[src/rtl/recover_2n_feed_ctrl_if.sv]
`default_nettype none
// +----------------------------------------------------------------------------+
// | recover_2n_feed_ctrl_if                                                    |
// | Source-buffer read and recovery-datapath handshake bundle.                 |
// | Revision: 1.0                                                              |
// +----------------------------------------------------------------------------+
interface recover_2n_feed_ctrl_if #(
  parameter int ADDR_W = 13,
  parameter int IDX_W  = 11
);
  logic              src_avail;
  logic              rd_en;
  logic [ADDR_W-1:0] rd_addr;
  logic              rd_half;
  logic              dp_valid;
  logic [IDX_W-1:0]  dp_index_col_1;
  logic [IDX_W-1:0]  dp_index_col_2;
  logic              dp_ready;

  modport master (
    input  src_avail,
    input  dp_ready,
    output rd_en,
    output rd_addr,
    output rd_half,
    output dp_valid,
    output dp_index_col_1,
    output dp_index_col_2
  );

  modport slave (
    output src_avail,
    output dp_ready,
    input  rd_en,
    input  rd_addr,
    input  rd_half,
    input  dp_valid,
    input  dp_index_col_1,
    input  dp_index_col_2
  );
endinterface
`default_nettype wire

[src/rtl/recover_2n_feed_ctrl.sv]
`default_nettype none
// +----------------------------------------------------------------------------+
// | recover_2n_feed_ctrl                                                       |
// | Issues the 1025-beat input schedule to the 2N real-FFT recovery datapath.  |
// | Revision: 1.0                                                              |
// +----------------------------------------------------------------------------+
module recover_2n_feed_ctrl #(
  parameter int NBEATS  = 1025,
  parameter int IDX_W   = 11,
  parameter int ADDR_W  = 13,
  parameter int RD_LAT  = 1,
  parameter int TIMEOUT = 4096
) (
  input  logic                  clk,
  input  logic                  rst_n,
  input  logic                  start,
  recover_2n_feed_ctrl_if.master bus,
  output logic                  busy,
  output logic                  done,
  output logic                  err_timeout
);
  localparam int CNT_W = $clog2(NBEATS + 1);
  localparam int TO_W  = $clog2(TIMEOUT + 1);
  localparam logic [CNT_W-1:0] C_LAST_BEAT = CNT_W'(NBEATS - 1);
  localparam logic [CNT_W-1:0] C_NBEATS    = CNT_W'(NBEATS);
  localparam logic [TO_W-1:0]  C_TO_LAST   = TO_W'(TIMEOUT - 1);

  typedef enum logic [1:0] {
    S_IDLE  = 2'd0,
    S_ISSUE = 2'd1,
    S_DRAIN = 2'd2,
    S_DONE  = 2'd3
  } state_t;

  state_t            state_q, state_d;
  logic [CNT_W-1:0]  beat_q, beat_d;
  logic [CNT_W-1:0]  ret_q, ret_d;
  logic [TO_W-1:0]   idle_q, idle_d;
  logic              err_q, err_d;
  logic [RD_LAT-1:0] vld_q, vld_d;
  logic [IDX_W-1:0]  col1_q [RD_LAT];
  logic [IDX_W-1:0]  col1_d [RD_LAT];
  logic [IDX_W-1:0]  col2_q [RD_LAT];
  logic [IDX_W-1:0]  col2_d [RD_LAT];

  logic              issue;
  logic [IDX_W-1:0]  nat1, nat2, rev1, rev2;
  logic [ADDR_W-1:0] addr;

  assign issue = (state_q == S_ISSUE) && bus.src_avail;

  // Beats 0/1 fetch half groups at 0 and 4; beat b>=2 fetches the full group at (b-1)*8.
  always_comb begin
    nat1 = IDX_W'(beat_q);
    nat2 = (beat_q < CNT_W'(2)) ? '0 : (IDX_W'(0) - nat1);
    addr = '0;
    if (beat_q == CNT_W'(1)) begin
      addr = ADDR_W'(4);
    end else if (beat_q >= CNT_W'(2)) begin
      addr = ADDR_W'({beat_q - 1'b1, 3'b000});
    end
  end

  for (genvar i = 0; i < IDX_W; i++) begin : g_bitrev
    assign rev1[i] = nat1[IDX_W-1-i];
    assign rev2[i] = nat2[IDX_W-1-i];
  end

  assign bus.rd_en          = issue;
  assign bus.rd_addr        = issue ? addr : '0;
  assign bus.rd_half        = issue && (beat_q < CNT_W'(2));
  assign bus.dp_valid       = vld_q[RD_LAT-1];
  assign bus.dp_index_col_1 = col1_q[RD_LAT-1];
  assign bus.dp_index_col_2 = col2_q[RD_LAT-1];

  assign busy        = (state_q != S_IDLE);
  assign done        = (state_q == S_DONE);
  assign err_timeout = err_q;

  // Index pipeline matches the source-buffer read latency so valid lines up with data.
  always_comb begin
    vld_d     = '0;
    col1_d    = '{default: '0};
    col2_d    = '{default: '0};
    vld_d[0]  = issue;
    col1_d[0] = issue ? rev1 : '0;
    col2_d[0] = issue ? rev2 : '0;
    for (int i = 1; i < RD_LAT; i++) begin
      vld_d[i]  = vld_q[i-1];
      col1_d[i] = col1_q[i-1];
      col2_d[i] = col2_q[i-1];
    end
  end

  always_comb begin
    state_d = state_q;
    beat_d  = beat_q;
    ret_d   = ret_q;
    idle_d  = idle_q;
    err_d   = err_q;

    if ((state_q != S_IDLE) && bus.dp_ready && (ret_q != C_NBEATS)) begin
      ret_d = ret_q + 1'b1;
    end

    case (state_q)
      S_IDLE: begin
        if (start) begin
          state_d = S_ISSUE;
          beat_d  = '0;
          ret_d   = '0;
          idle_d  = '0;
          err_d   = 1'b0;
        end
      end
      S_ISSUE: begin
        if (issue) begin
          beat_d = beat_q + 1'b1;
          if (beat_q == C_LAST_BEAT) begin
            state_d = S_DRAIN;
          end
        end
      end
      S_DRAIN: begin
        // idle_q counts consecutive ready-low drain cycles; any ready activity restarts it.
        if ((ret_q == C_NBEATS) && !bus.dp_ready) begin
          state_d = S_DONE;
        end else if (bus.dp_ready) begin
          idle_d = '0;
        end else if (idle_q == C_TO_LAST) begin
          err_d   = 1'b1;
          state_d = S_DONE;
        end else begin
          idle_d = idle_q + 1'b1;
        end
      end
      S_DONE:  state_d = S_IDLE;
      default: state_d = S_IDLE;
    endcase
  end

  always_ff @(posedge clk or negedge rst_n) begin
    if (!rst_n) begin
      state_q <= S_IDLE;
      beat_q  <= '0;
      ret_q   <= '0;
      idle_q  <= '0;
      err_q   <= 1'b0;
      vld_q   <= '0;
      for (int i = 0; i < RD_LAT; i++) begin
        col1_q[i] <= '0;
        col2_q[i] <= '0;
      end
    end else begin
      state_q <= state_d;
      beat_q  <= beat_d;
      ret_q   <= ret_d;
      idle_q  <= idle_d;
      err_q   <= err_d;
      vld_q   <= vld_d;
      for (int i = 0; i < RD_LAT; i++) begin
        col1_q[i] <= col1_d[i];
        col2_q[i] <= col2_d[i];
      end
    end
  end
endmodule
`default_nettype wire

[src/flat_wrapper.sv]
// flat-port wrapper written by rule: the top's interface ports become plain ports
module recover_2n_feed_ctrl_flat 
#(
  parameter int NBEATS  = 1025,
  parameter int IDX_W   = 11,
  parameter int ADDR_W  = 13,
  parameter int RD_LAT  = 1,
  parameter int TIMEOUT = 4096
)
  (clk, rst_n, start, busy, done, err_timeout, bus_src_avail, bus_dp_ready, bus_rd_en, bus_rd_addr, bus_rd_half, bus_dp_valid, bus_dp_index_col_1, bus_dp_index_col_2);
  recover_2n_feed_ctrl_if #(.ADDR_W(ADDR_W), .IDX_W(IDX_W)) bus_i ();
  input  logic clk;
  input  logic rst_n;
  input  logic start;
  output logic busy;
  output logic done;
  output logic err_timeout;
  input wire logic [$bits(bus_i.src_avail)-1:0] bus_src_avail;
  input wire logic [$bits(bus_i.dp_ready)-1:0] bus_dp_ready;
  output wire logic [$bits(bus_i.rd_en)-1:0] bus_rd_en;
  output wire logic [$bits(bus_i.rd_addr)-1:0] bus_rd_addr;
  output wire logic [$bits(bus_i.rd_half)-1:0] bus_rd_half;
  output wire logic [$bits(bus_i.dp_valid)-1:0] bus_dp_valid;
  output wire logic [$bits(bus_i.dp_index_col_1)-1:0] bus_dp_index_col_1;
  output wire logic [$bits(bus_i.dp_index_col_2)-1:0] bus_dp_index_col_2;
  assign bus_i.src_avail = bus_src_avail;
  assign bus_i.dp_ready = bus_dp_ready;
  assign bus_rd_en = bus_i.rd_en;
  assign bus_rd_addr = bus_i.rd_addr;
  assign bus_rd_half = bus_i.rd_half;
  assign bus_dp_valid = bus_i.dp_valid;
  assign bus_dp_index_col_1 = bus_i.dp_index_col_1;
  assign bus_dp_index_col_2 = bus_i.dp_index_col_2;
  recover_2n_feed_ctrl #(.NBEATS(NBEATS), .IDX_W(IDX_W), .ADDR_W(ADDR_W), .RD_LAT(RD_LAT), .TIMEOUT(TIMEOUT)) u_core (.clk(clk), .rst_n(rst_n), .start(start), .bus(bus_i), .busy(busy), .done(done), .err_timeout(err_timeout));
endmodule
[config.mk]
export PLATFORM = ihp-sg13g2
export DESIGN_NAME = recover_2n_feed_ctrl_flat
export DESIGN_NICKNAME = d
export VERILOG_FILES = /design/src/rtl/recover_2n_feed_ctrl_if.sv /design/src/rtl/recover_2n_feed_ctrl.sv /design/src/flat_wrapper.sv
export SDC_FILE = /design/constraint.sdc
export NUM_CORES = 1
export LEC_CHECK = 0
export BUFFER_PORTS_ARGS = -buffer_cell sg13g2_buf_4
export CAP_MARGIN = 20
export CORE_ASPECT_RATIO = 1.2
export CORE_MARGIN = 25
export CORE_UTILIZATION = 60
export CTS_CLUSTER_DIAMETER = 120
export DETAILED_ROUTE_END_ITERATION = 6
export PLACE_DENSITY = 0.85
export SLEW_MARGIN = 25
export SYNTH_ARGS = -nofsm -noshare
export SYNTH_HDL_FRONTEND = slang
export SYNTH_SLANG_ARGS = --single-unit
export TNS_END_PERCENT = 5
[constraint.sdc]
create_clock -name clk -period 2.7 [get_ports clk]
set_input_delay 0.675 -clock clk [delete_from_list [all_inputs] [get_ports clk]]
set_output_delay 0.675 -clock clk [all_outputs]
set_load 0.03 [all_outputs]
# == Word level (Yosys, flattened, before mapping) ==
# Cells that the tools add are included.
# totals
regBits,61
inputBits,5
output_inout_bits,41
word_cells,75
# op_classes
add_sub_neg,5
magnitude_cmp,2
n_eq_ne,17
n_mux,29
reduce_logical,14
# op_table
operator,count
$mux 13,7
$mux 11,8
$pmux 13 s2,1
$add 11x1->11 const B,2
$eq 11x11->1 const B,2
$pmux 11 s2,1
$add 13x1->13 const B,1
$eq 13x12->1 const B,1
$mux 2,6
$eq 11x1->1 const B,1
$ge 11x2->1 const B,1
$lt 11x2->1 const B,1
$ne 11x11->1 const B,1
$sub 1x11->11 const A,1
$reduce_and 5->1,2
$sub 10x1->10 const B,1
$ne 2x2->1 const B,4
$pmux 2 s4,1
$reduce_bool 2->1,3
$logic_and 1x1->1,5
$eq 2x2->1 const B,2
$mux 1,4
$ne 2x1->1 const B,2
$reduce_and 4->1,1
other kinds (8),8

# == Depth between registers and ports, before layout ==
# Gate-level depths: netlist of the first run.
# logic_depth
depth_word,6
ltp_mapped,7
ltp_nobuf,5

# == Least setup slack after synthesis of the first run ==
# OpenSTA, ideal clock, no wires.
# synth_path
path_type,input to output
startpoint,input bus_src_avail
endpoint,output bus_rd_addr[10]
arrival_time_ns,1.311
required_ns,2.025
slack_ns,0.714
cell_stages,5
n_path_buf,2
path_cell_list,and3_1 -> buf_1 -> nand2_1 -> buf_1 -> nor2_1
# synth_via
elab_chain_cells,2
# synth_lines
item,line,source
from (decl),flat_wrapper.sv:18,input wire logic [$bits(bus_i.src_avail)-1:0] bus_src_avail;
$logic_and 1x1->1,recover_2n_feed_ctrl.sv:50,assign issue = (state_q == S_ISSUE) && bus.src_avail;
$mux 13,recover_2n_feed_ctrl.sv:70,assign bus.rd_addr = issue ? addr : '0;
to (decl),flat_wrapper.sv:21,output wire logic [$bits(bus_i.rd_addr)-1:0] bus_rd_addr;
# Every way passes these cells.

# == Final worst setup path of the first run ==
# layout_path
startpoint,register u_core.beat_q[3]
endpoint,output bus_rd_addr[9]
# layout_via
elab_chain_cells,4
word_cells_on_any_way,6
classes_between,add/sub: 1; order compare: 1; eq/ne: 1; mux: 3
# layout_lines
item,line,source
from (decl),recover_2n_feed_ctrl.sv:36,"logic [CNT_W-1:0] beat_q, beat_d;"
from (signal assigned),recover_2n_feed_ctrl.sv:156,beat_q <= beat_d;
$sub 10x1->10 / $ge 11x2->1 (equally long branches),"recover_2n_feed_ctrl.sv:60, recover_2n_feed_ctrl.sv:59",
$mux 13,recover_2n_feed_ctrl.sv:59,end else if (beat_q >= CNT_W'(2)) begin
$mux 13 *,recover_2n_feed_ctrl.sv:57,if (beat_q == CNT_W'(1)) begin
$mux 13 *,recover_2n_feed_ctrl.sv:70,
# Every way passes the cells marked *; elsewhere a longest branch is shown, timed or not.

==> metrics.csv, run 1 <==
metric,value,unit
Max Clock Freq,424,MHz
warnings from Yosys,1,
clock-pin slew on the worst setup and hold paths,30,ps
Internal Power,2.33,mW
worst r2r src,u_core.beat_q[3]$_DFFE_PN0P_,
Clock Latency Late Sink,330,ps
layout cell share with drive strength beyond 1,0.167,
Seq cells post-synth,61,
IO Pins,46,
Clk network pwr share,0.220,
Flop pwr share,0.531,
Layout Utilization,0.735,
cell count of the worst reg-to-reg path,6,
FP Rows,27,
RSZ-0062 raised after global routing,false,
max_cap viols,0,
setup repair bufs after CTS,0,
Overflow after GRT,0,
routed len/inst,25.5,µm
outcome,"finished, violations left",
post-synth top area share,0.549,
VDD IR max,3.09,mV
Final Hold Viols,0,
synthesized cell area,5450,µm²
vias post-DR,2425,
Sw Ratio,0.258,
period utilisation layout,0.873,
data arrival time of the worst path,1680,ps
startpoint class of the critical path,flip-flop,
final setup violation count,0,
dpl cells,363,
HPWL Detailed,7.24,mm
dominant cell type by area after synthesis,dfrbpq_1,
DP Worst Slack,408,ps
clk root buf,buf_4,
Mapped Cells,316,
Pre-Repair DR Iteration Count,4,
Fin Setup TNS,0,ps
Hold EP,u_core.idle_q[6]$_DFFE_PN0P_,
WHS Path Cells,2,
Comb power frac,0.249,
max-fanout violation count,1,
Reg2Reg Setup Slack,1210,ps
Syn Area/Cell,17.2,µm²
final instance area,6480,µm²
effective utilization at floorplan,0.617,
worst hold path type,flip-flop to flip-flop,
CTS H-tree depth,4,
required time worst endpoint,2030,ps
area grow syn2layout,19.1,%
Routed Antenna Nets,0,
FF-to-FF End,u_core.bus.dp_index_col_2[7]$_DFF_PN0_,
crit path capture type,output port,
total CTS buffers,17,
hold_sp,u_core.idle_q[6]$_DFFE_PN0P_,
core area,8820,µm²
first-pass GRT wire length,15.5,mm
Clock Sink Count,61,
final worst slack,343,ps
crit path max fanout,8,
register area share after synthesis,0.549,
CTS tree,built,
top_reg_cell synth,dfrbpq_1,
die extent in y,154,µm
Finished Layout Cells,383,
port bufs,43,
final wirelength,9.78,mm
Rel. slew slack,0.809,
initial antenna violation count,0,
violated checks,max-fanout violations,
Pins Over Slew Limit,0,
Worst Hold Slack,285,ps
clock tree buffer depth,2,
Post-CTS Hold Fix Bufs,0,
ranking of synthesized cells by area,"dfrbpq_1 55%, nor2_1 6.8%, xnor2_1 3.7%, nor2b_1 3.2%, nand2_1 2.5%",
Synth cell types,30,
Placed Area,6070,µm²
RePlAce Congestion,0.520,
"top cells by count, synth","61 x dfrbpq_1, 51 x nor2_1, 19 x nand2_1, 19 x nor2b_1",
Worst-Margin Slew,479,ps
P per Cell Area,485,nW/µm²
Nets,387,
"count leader, synth",dfrbpq_1,
Tmin final,2360,ps
Vias/cell,6.33,
total die area,21100,µm²
DIE WIDTH,137,µm
clock skew,3.11,ps
vias in the first global route,2383,
post-CTS sizing,0,
Final Power,3.15,mW
gr usage total,0.0650,
Leak Pwr,195,nW
Setup Crit Path Kind,flip-flop to output port,
pin count of the biggest net entering global routing,17,
# diodes,0,
tap cell count,0,
Net Switching,0.812,mW
DRC viols,0,
drt initial violations,192,
-- power by group through the flow --
stage               Sequential [mW]  Clock, mW  Combinational, mW
floorplan                      1.74          0              0.401
global placement               1.67          0              0.764
detailed placement             1.68          0              0.782
CTS                            1.67      0.702              0.795
global route                   1.69      0.743              0.852
finish                         1.67      0.692              0.785
-- per-layer routing --
| metal | track usage | wire, µm | share of wire |
|---|---|---|---|
| Metal4 | 0 | 230 | 0.024 |
| Metal2 | 0.174 | 5290 | 0.54 |
| Metal3 | 0.0960 | 4260 | 0.44 |
| Metal5 | 0 | 0 | 0 |
-- cell families (layout without fill, tap and decap cells) --
kind of cell	count (synthesis)	in the layout	share of synthesized area
AO/OA/AOI/OAI	36	36	0.0660
XOR/XNOR	22	22	0.0586
buffers and inverters	30	96	0.0393
flip-flops	61	61	0.549
multiplexers	7	7	0.0233
other	1	2	0.00133
AND/OR/NAND/NOR	159	159	0.263
-- state kept, by name, indices dropped and copies added (netlist names) --
register and cells:
u_core.bus.dp_index_col_1 11, u_core.bus.dp_valid 1, u_core.state_q 2, u_core.beat_q 11
u_core.ret_q 11, u_core.err_timeout 1, u_core.bus.dp_index_col_2 11, u_core.idle_q 13
-- area by class of cell --
cell class              count  area, µm²
inverters                  15       81.6
multi-input cells         224       2240
flip-flops and latches     61       2990
repair buffers             61        755
clock buffers              17        392
clock inverters             3       16.3
fillers                   372       2340
tie cells                   2       14.5
-- cell usage in the layout (no fill, tap or decap), types with 3 or more instances in the layout --
cell / netlist / final
nor3_1: 7 / 7
nand4_1: 12 / 12
nand3_1: 15 / 15
xnor2_1: 14 / 14
nand2_1: 19 / 19
a221oi_1: 3 / 3
buf_4: 1 / 44
dfrbpq_1: 61 / 61
nor4_2: 3 / 3
nor2b_1: 19 / 19
buf_8: 1 / 16
mux2_1: 7 / 7
nand2b_1: 4 / 4
a21o_1: 4 / 4
nand3b_1: 3 / 3
inv_1: 15 / 18
a21oi_1: 13 / 13
buf_1: 13 / 18
nor2_1: 51 / 51
o21ai_1: 15 / 15
and3_1: 5 / 5
and2_1: 14 / 14
xor2_1: 8 / 8
-- how the worst max path moves through the flow --
stage          slack, ps  depth (start not counted)               to                    startpoint
6_report             340                          6   bus_rd_addr[9]  u_core.beat_q[3]$_DFFE_PN0P_
5_1_grt              200                          6   bus_rd_addr[9]  u_core.beat_q[3]$_DFFE_PN0P_
4_1_cts              340                          6   bus_rd_addr[9]  u_core.beat_q[3]$_DFFE_PN0P_
3_5_place_dp         410                          6  bus_rd_addr[10]                 bus_src_avail
3_3_place_gp         480                          6  bus_rd_addr[11]                 bus_src_avail
2_1_floorplan        710                          5  bus_rd_addr[10]                 bus_src_avail
-- critical path, cell delays in order (launching register included) --
cell      delay (ps)
dfrbpq_1         240
nor3_1           270
nand3_1          240
nand2_1          220
buf_1            200
nor2_1            90
buf_4            100
Note: power is estimated with default switching activity, not from simulation.
==> run 2: changes to the inputs <==
Settings changed: CORE_UTILIZATION 60 to 51, PLACE_DENSITY 0.85 to 0.77.
Clock period 2.7 ns to 2.01 ns, I/O delays scaled along.
==> metrics.csv, run 2 (synthesis gave the netlist of run 1 again) <==
metric,value,unit,change
dpl cells,366,,+0.83%
cell count of the worst reg-to-reg path,5,,-1
crit path max fanout,7,,-1
RSZ-0062 raised after global routing,false,,
clock skew,3.56,ps,+0.449 ps
clk root buf,buf_4,,
die extent in y,163,µm,+5.7%
"commonest non-fill, non-tap cell in the layout",dfrbpq_1,,
IO Pins,46,,unchanged
Pre-Repair DR Iteration Count,4,,unchanged
Tmin final,1870,ps,
data arrival time of the worst path,1370,ps,-310 ps
routed len/inst,24.0,µm,-5.9%
total CTS buffers,17,,unchanged
period utilisation layout,0.933,,
required time worst endpoint,1510,ps,-520 ps
Finished Layout Cells,388,,+1.3%
Worst Hold Slack,282,ps,-3.67 ps
Largest Register,u_core.idle_q,,
final setup violation count,0,,unchanged
"commonest non-fill, non-tap cells in the layout","61 x dfrbpq_1, 51 x nor2_1, 44 x buf_4, 20 x buf_1, 19 x nor2b_1",,
Nets,392,,+1.3%
violated checks,max-fanout violations,,
max reg flops,13,,unchanged
Placed Area,6100,µm²,+0.45%
initial antenna violation count,0,,unchanged
RePlAce Congestion,0.513,,-1.3%
drt initial violations,154,,-20%
Rel. slew slack,0.790,,-0.0185
Clock Sink Count,61,,unchanged
startpoint class of the critical path,flip-flop,,
first-pass GRT wire length,15.5,mm,+0.28%
HPWL Detailed,7.17,mm,-0.88%
DIE WIDTH,144,µm,+5.4%
Max Clock Freq,533,MHz,
CTS tree,built,,
Pins Over Slew Limit,0,,unchanged
final instance area,6550,µm²,+1.0%
FP Rows,29,,+7.4%
clock tree buffer depth,2,,unchanged
gr usage total,0.0586,,-0.00649
crit path capture type,output port,,
DRC viols,0,,unchanged
Clock Latency Late Sink,330,ps,about the same
max-fanout violation count,1,,unchanged
final wirelength,9.32,mm,-4.6%
P per Cell Area,645,nW/µm²,+33%
Final Hold Viols,0,,unchanged
effective utilization at floorplan,0.531,,-0.0868
core area,10300,µm²,+16%
fillers,510,,+37%
Fin Setup TNS,0,ps,unchanged
worst hold path type,flip-flop to flip-flop,,
Vias/cell,6.05,,-4.5%
pin count of the biggest net entering global routing,17,,unchanged
clock-pin slew on the worst setup and hold paths,30,ps,about the same
outcome,"finished, violations left",,
total die area,23600,µm²,+11%
vias post-DR,2346,,-3.3%
Worst-Margin Slew,525,ps,+46.4 ps
Overflow after GRT,0,,unchanged
# diodes,0,,unchanged
Setup Crit Path Kind,flip-flop to output port,,
max_cap viols,0,,unchanged
Leak Pwr,276,nW,+42%
port bufs,43,,unchanged
VDD IR max,4.76,mV,+54%
WHS Path Cells,2,,unchanged
vias in the first global route,2460,,+3.2%
layout cell share with drive strength beyond 1,0.183,,+0.0159
Routed Antenna Nets,0,,unchanged
tap cell count,0,,unchanged
area grow syn2layout,20.3,%,
CTS H-tree depth,4,,unchanged
Post-CTS Hold Fix Bufs,0,,unchanged
run 2: power breakdown:
group          internal [mW]  switching, mW
Combinational          0.462          0.592
Clock                  0.603          0.324
Sequential              2.08          0.159
Total                   3.15           1.08
run 2: layout make-up:
cell class	instances	area [µm²]	area share
Tie cell	2	14.5	0.00222
Timing Repair Buffer	66	797	0.122
Sequential cell	61	2990	0.456
Inverter	15	83.5	0.0127
Clock buffer	17	392	0.0599
Clock inverter	3	16.3	0.00249
Multi-Input combinational cell	224	2260	0.345
run 2: stage by stage:
step                      total power [mW]   util  setup WS (ps)
after CTS                             4.25  0.636           60.7
after floorplan                       2.88      -            369
after global placement                3.29  0.595            321
after global routing                  4.45  0.638           6.09
after detailed placement              3.31  0.595            276
final                                 4.22  0.638            135
run 2: path summary, 6_finish.rpt:
| path | from | endpoint | slack (ps) |
|---|---|---|---|
| worst max-delay path | u_core.beat_q[2]$_DFFE_PN0P_ | bus_rd_addr[11] | 140 |
| min in group asynchronous | rst_n | u_core.ret_q[1]$_DFF_PN0_ | 370 |
| worst min register to register | u_core.idle_q[12]$_DFFE_PN0P_ | u_core.idle_q[12]$_DFFE_PN0P_ | 280 |
| worst min-delay path | u_core.idle_q[12]$_DFFE_PN0P_ | u_core.idle_q[12]$_DFFE_PN0P_ | 280 |
| worst max register to register | u_core.state_q[0]$_DFFE_PN0P_ | u_core.idle_q[10]$_DFFE_PN0P_ | 540 |
| max in group asynchronous | rst_n | u_core.idle_q[1]$_DFFE_PN0P_ | 1120 |
run 2: worst max-delay path: stages (launching register included):
cell	delay [ps]
dfrbpq_1	240
nor3_2	220
nand3_1	160
buf_1	110
xor2_1	110
nor2_1	80
buf_4	120
run 2: routing by layer:
layer,part of all wire,routed length (µm),track usage
Metal2,0.54,5000,0.153
Metal4,0.019,177,0
Metal3,0.44,4150,0.0896
Metal5,0,0,0
run 2: what timing repair did:
action	CTS	global route
setup endpoints to repair	1	7
pin swaps	1	0
resized for setup	0	4
setup buffers	2	0
==> run 3: changes to the inputs <==
Settings changed: CELL_PAD_IN_SITES_DETAIL_PLACEMENT set to 1, CELL_PAD_IN_SITES_GLOBAL_PLACEMENT set to 1, CORE_UTILIZATION 51 to 41, PLACE_DENSITY 0.77 to unset, PLACE_DENSITY_LB_ADDON set to 0.1.
==> metrics.csv, run 3 (synthesis gave the netlist of run 1 again) <==
metric,value,unit,change
CTS tree,built,,
DIE WIDTH,155,µm,+7.5%
Clock Sink Count,61,,unchanged
"commonest non-fill, non-tap cells in the layout","59 x dfrbpq_1, 51 x nor2_1, 44 x buf_4, 31 x buf_1",,
Nets,402,,+2.6%
die extent in y,176,µm,+8.0%
Leak Pwr,405,nW,+47%
Fin Setup TNS,0,ps,unchanged
pin count of the biggest net entering global routing,17,,unchanged
clock tree buffer depth,2,,unchanged
Worst-Margin Slew,473,ps,-52.7 ps
Vias/cell,5.92,,-2.1%
Overflow after GRT,0,,unchanged
final setup violation count,0,,unchanged
P per Cell Area,642,nW/µm²,-0.51%
dpl cells,373,,+1.9%
# diodes,0,,unchanged
gr usage total,0.0556,,-0.00298
fillers,877,,+72%
crit path capture type,output port,,
Metal4 usage,0.000500,,+0.000500
vias post-DR,2357,,+0.47%
final wirelength,10.3,mm,+11%
max_cap viols,0,,unchanged
worst hold path type,flip-flop to flip-flop,,
max-fanout violation count,1,,unchanged
total CTS buffers,17,,unchanged
routed len/inst,26.0,µm,+8.1%
Pre-Repair DR Iteration Count,4,,unchanged
Setup Crit Path Kind,flip-flop to output port,,
Max Clock Freq,542,MHz,+1.7%
clk root buf,buf_4,,
max reg flops,13,,unchanged
Placed Area,6150,µm²,+0.77%
VDD IR max,2.67,mV,-44%
GR Util Metal2,0.149,,-0.00359
core area,13100,µm²,+27%
port bufs,43,,unchanged
Worst Hold Slack,284,ps,+1.98 ps
clock-pin slew on the worst setup and hold paths,30,ps,about the same
drt initial violations,89,,-42%
busiest grt layer,Metal2,,
Final Hold Viols,0,,unchanged
Largest Register,u_core.idle_q,,
Layout Utilization,0.507,,-0.131
Post-CTS Hold Fix Bufs,0,,unchanged
effective utilization at floorplan,0.417,,-0.114
period utilisation layout,0.917,,-0.0155
first-pass GRT wire length,17.0,mm,+9.7%
DP Worst Slack,286,ps,+10.2 ps
outcome,"finished, violations left",,
FP Rows,33,,+14%
DRC viols,0,,unchanged
final instance area,6620,µm²,+1.1%
initial antenna violation count,0,,unchanged
total die area,27400,µm²,+16%
Tmin final,1840,ps,-31.2 ps
startpoint class of the critical path,flip-flop,,
Routed Antenna Nets,0,,unchanged
final worst slack,167,ps,+31.2 ps
HPWL Detailed,8.03,mm,+12%
RePlAce Congestion,0.519,,+1.2%
layout cell share with drive strength beyond 1,0.178,,-0.00460
Clock Latency Late Sink,330,ps,about the same
tap cell count,0,,unchanged
area grow syn2layout,21.6,%,
data arrival time of the worst path,1340,ps,-30 ps
Metal3 usage,0.0804,,-0.00917
CTS H-tree depth,4,,unchanged
crit path max fanout,6,,-1
Finished Layout Cells,398,,+2.6%
violated checks,max-fanout violations,,
"commonest non-fill, non-tap cell in the layout",dfrbpq_1,,
Pins Over Slew Limit,0,,unchanged
clock skew,5.26,ps,+1.70 ps
required time worst endpoint,1510,ps,about the same
Rel. slew slack,0.812,,+0.0210
Final Power,4.25,mW,+0.57%
vias in the first global route,2570,,+4.5%
IO Pins,46,,unchanged
run 3: critical path, cell delays in order (launching register included):
cell	delay, ps
dfrbpq_1	240
nor3_2	170
nand3_1	200
nor2_1	110
xnor2_1	90
nor2_1	80
buf_4	130
run 3: power by group:
| part | switching, mW | internal [mW] |
|---|---|---|
| registers | 0.160 | 2.09 |
| logic | 0.589 | 0.470 |
| clock network | 0.338 | 0.603 |
run 3: routing by layer:
layer / wire, µm / up-vias
Metal4: 111 / 0
Metal3: 4400 / 15
Metal1: - / 1275
Metal2: 5830 / 1067
Metal5: 0 / -
run 3: path summary, 6_finish.rpt:
| kind | slack [ps] | startpoint | endpoint | depth (start not counted) |
|---|---|---|---|---|
| worst max-delay path | 170 | u_core.beat_q[3]$_DFFE_PN0P_ | bus_rd_addr[12] | 6 |
| worst min register to register | 280 | u_core.idle_q[6]$_DFFE_PN0P_ | u_core.idle_q[6]$_DFFE_PN0P_ | 2 |
| worst max register to register | 610 | u_core.state_q[0]$_DFFE_PN0P_ | u_core.idle_q[10]$_DFFE_PN0P_ | 5 |
| worst min-delay path | 280 | u_core.idle_q[6]$_DFFE_PN0P_ | u_core.idle_q[6]$_DFFE_PN0P_ | 2 |
| min in group asynchronous | 350 | rst_n | u_core.ret_q[5]$_DFF_PN0_ | 1 |
| max in group asynchronous | 1110 | rst_n | u_core.bus.dp_index_col_1[1]$_DFF_PN0_ | 3 |
run 3: timing repair:
| item | in CTS | in global routing |
|---|---|---|
| gates resized for setup | 0 | 5 |
| endpoints found under the setup margin | 0 | 12 |
| setup buffers | 0 | 5 |
run 3: area by class of cell:
type,count,area (µm²),share of cell area
timing repair buffer,76,867,0.131
inverter,15,83.5,0.0126
clock inverter,3,16.3,0.00247
sequential,61,2990,0.452
multi-input combinational,224,2250,0.340
clock buffer,17,392,0.0592
tie,2,14.5,0.00219
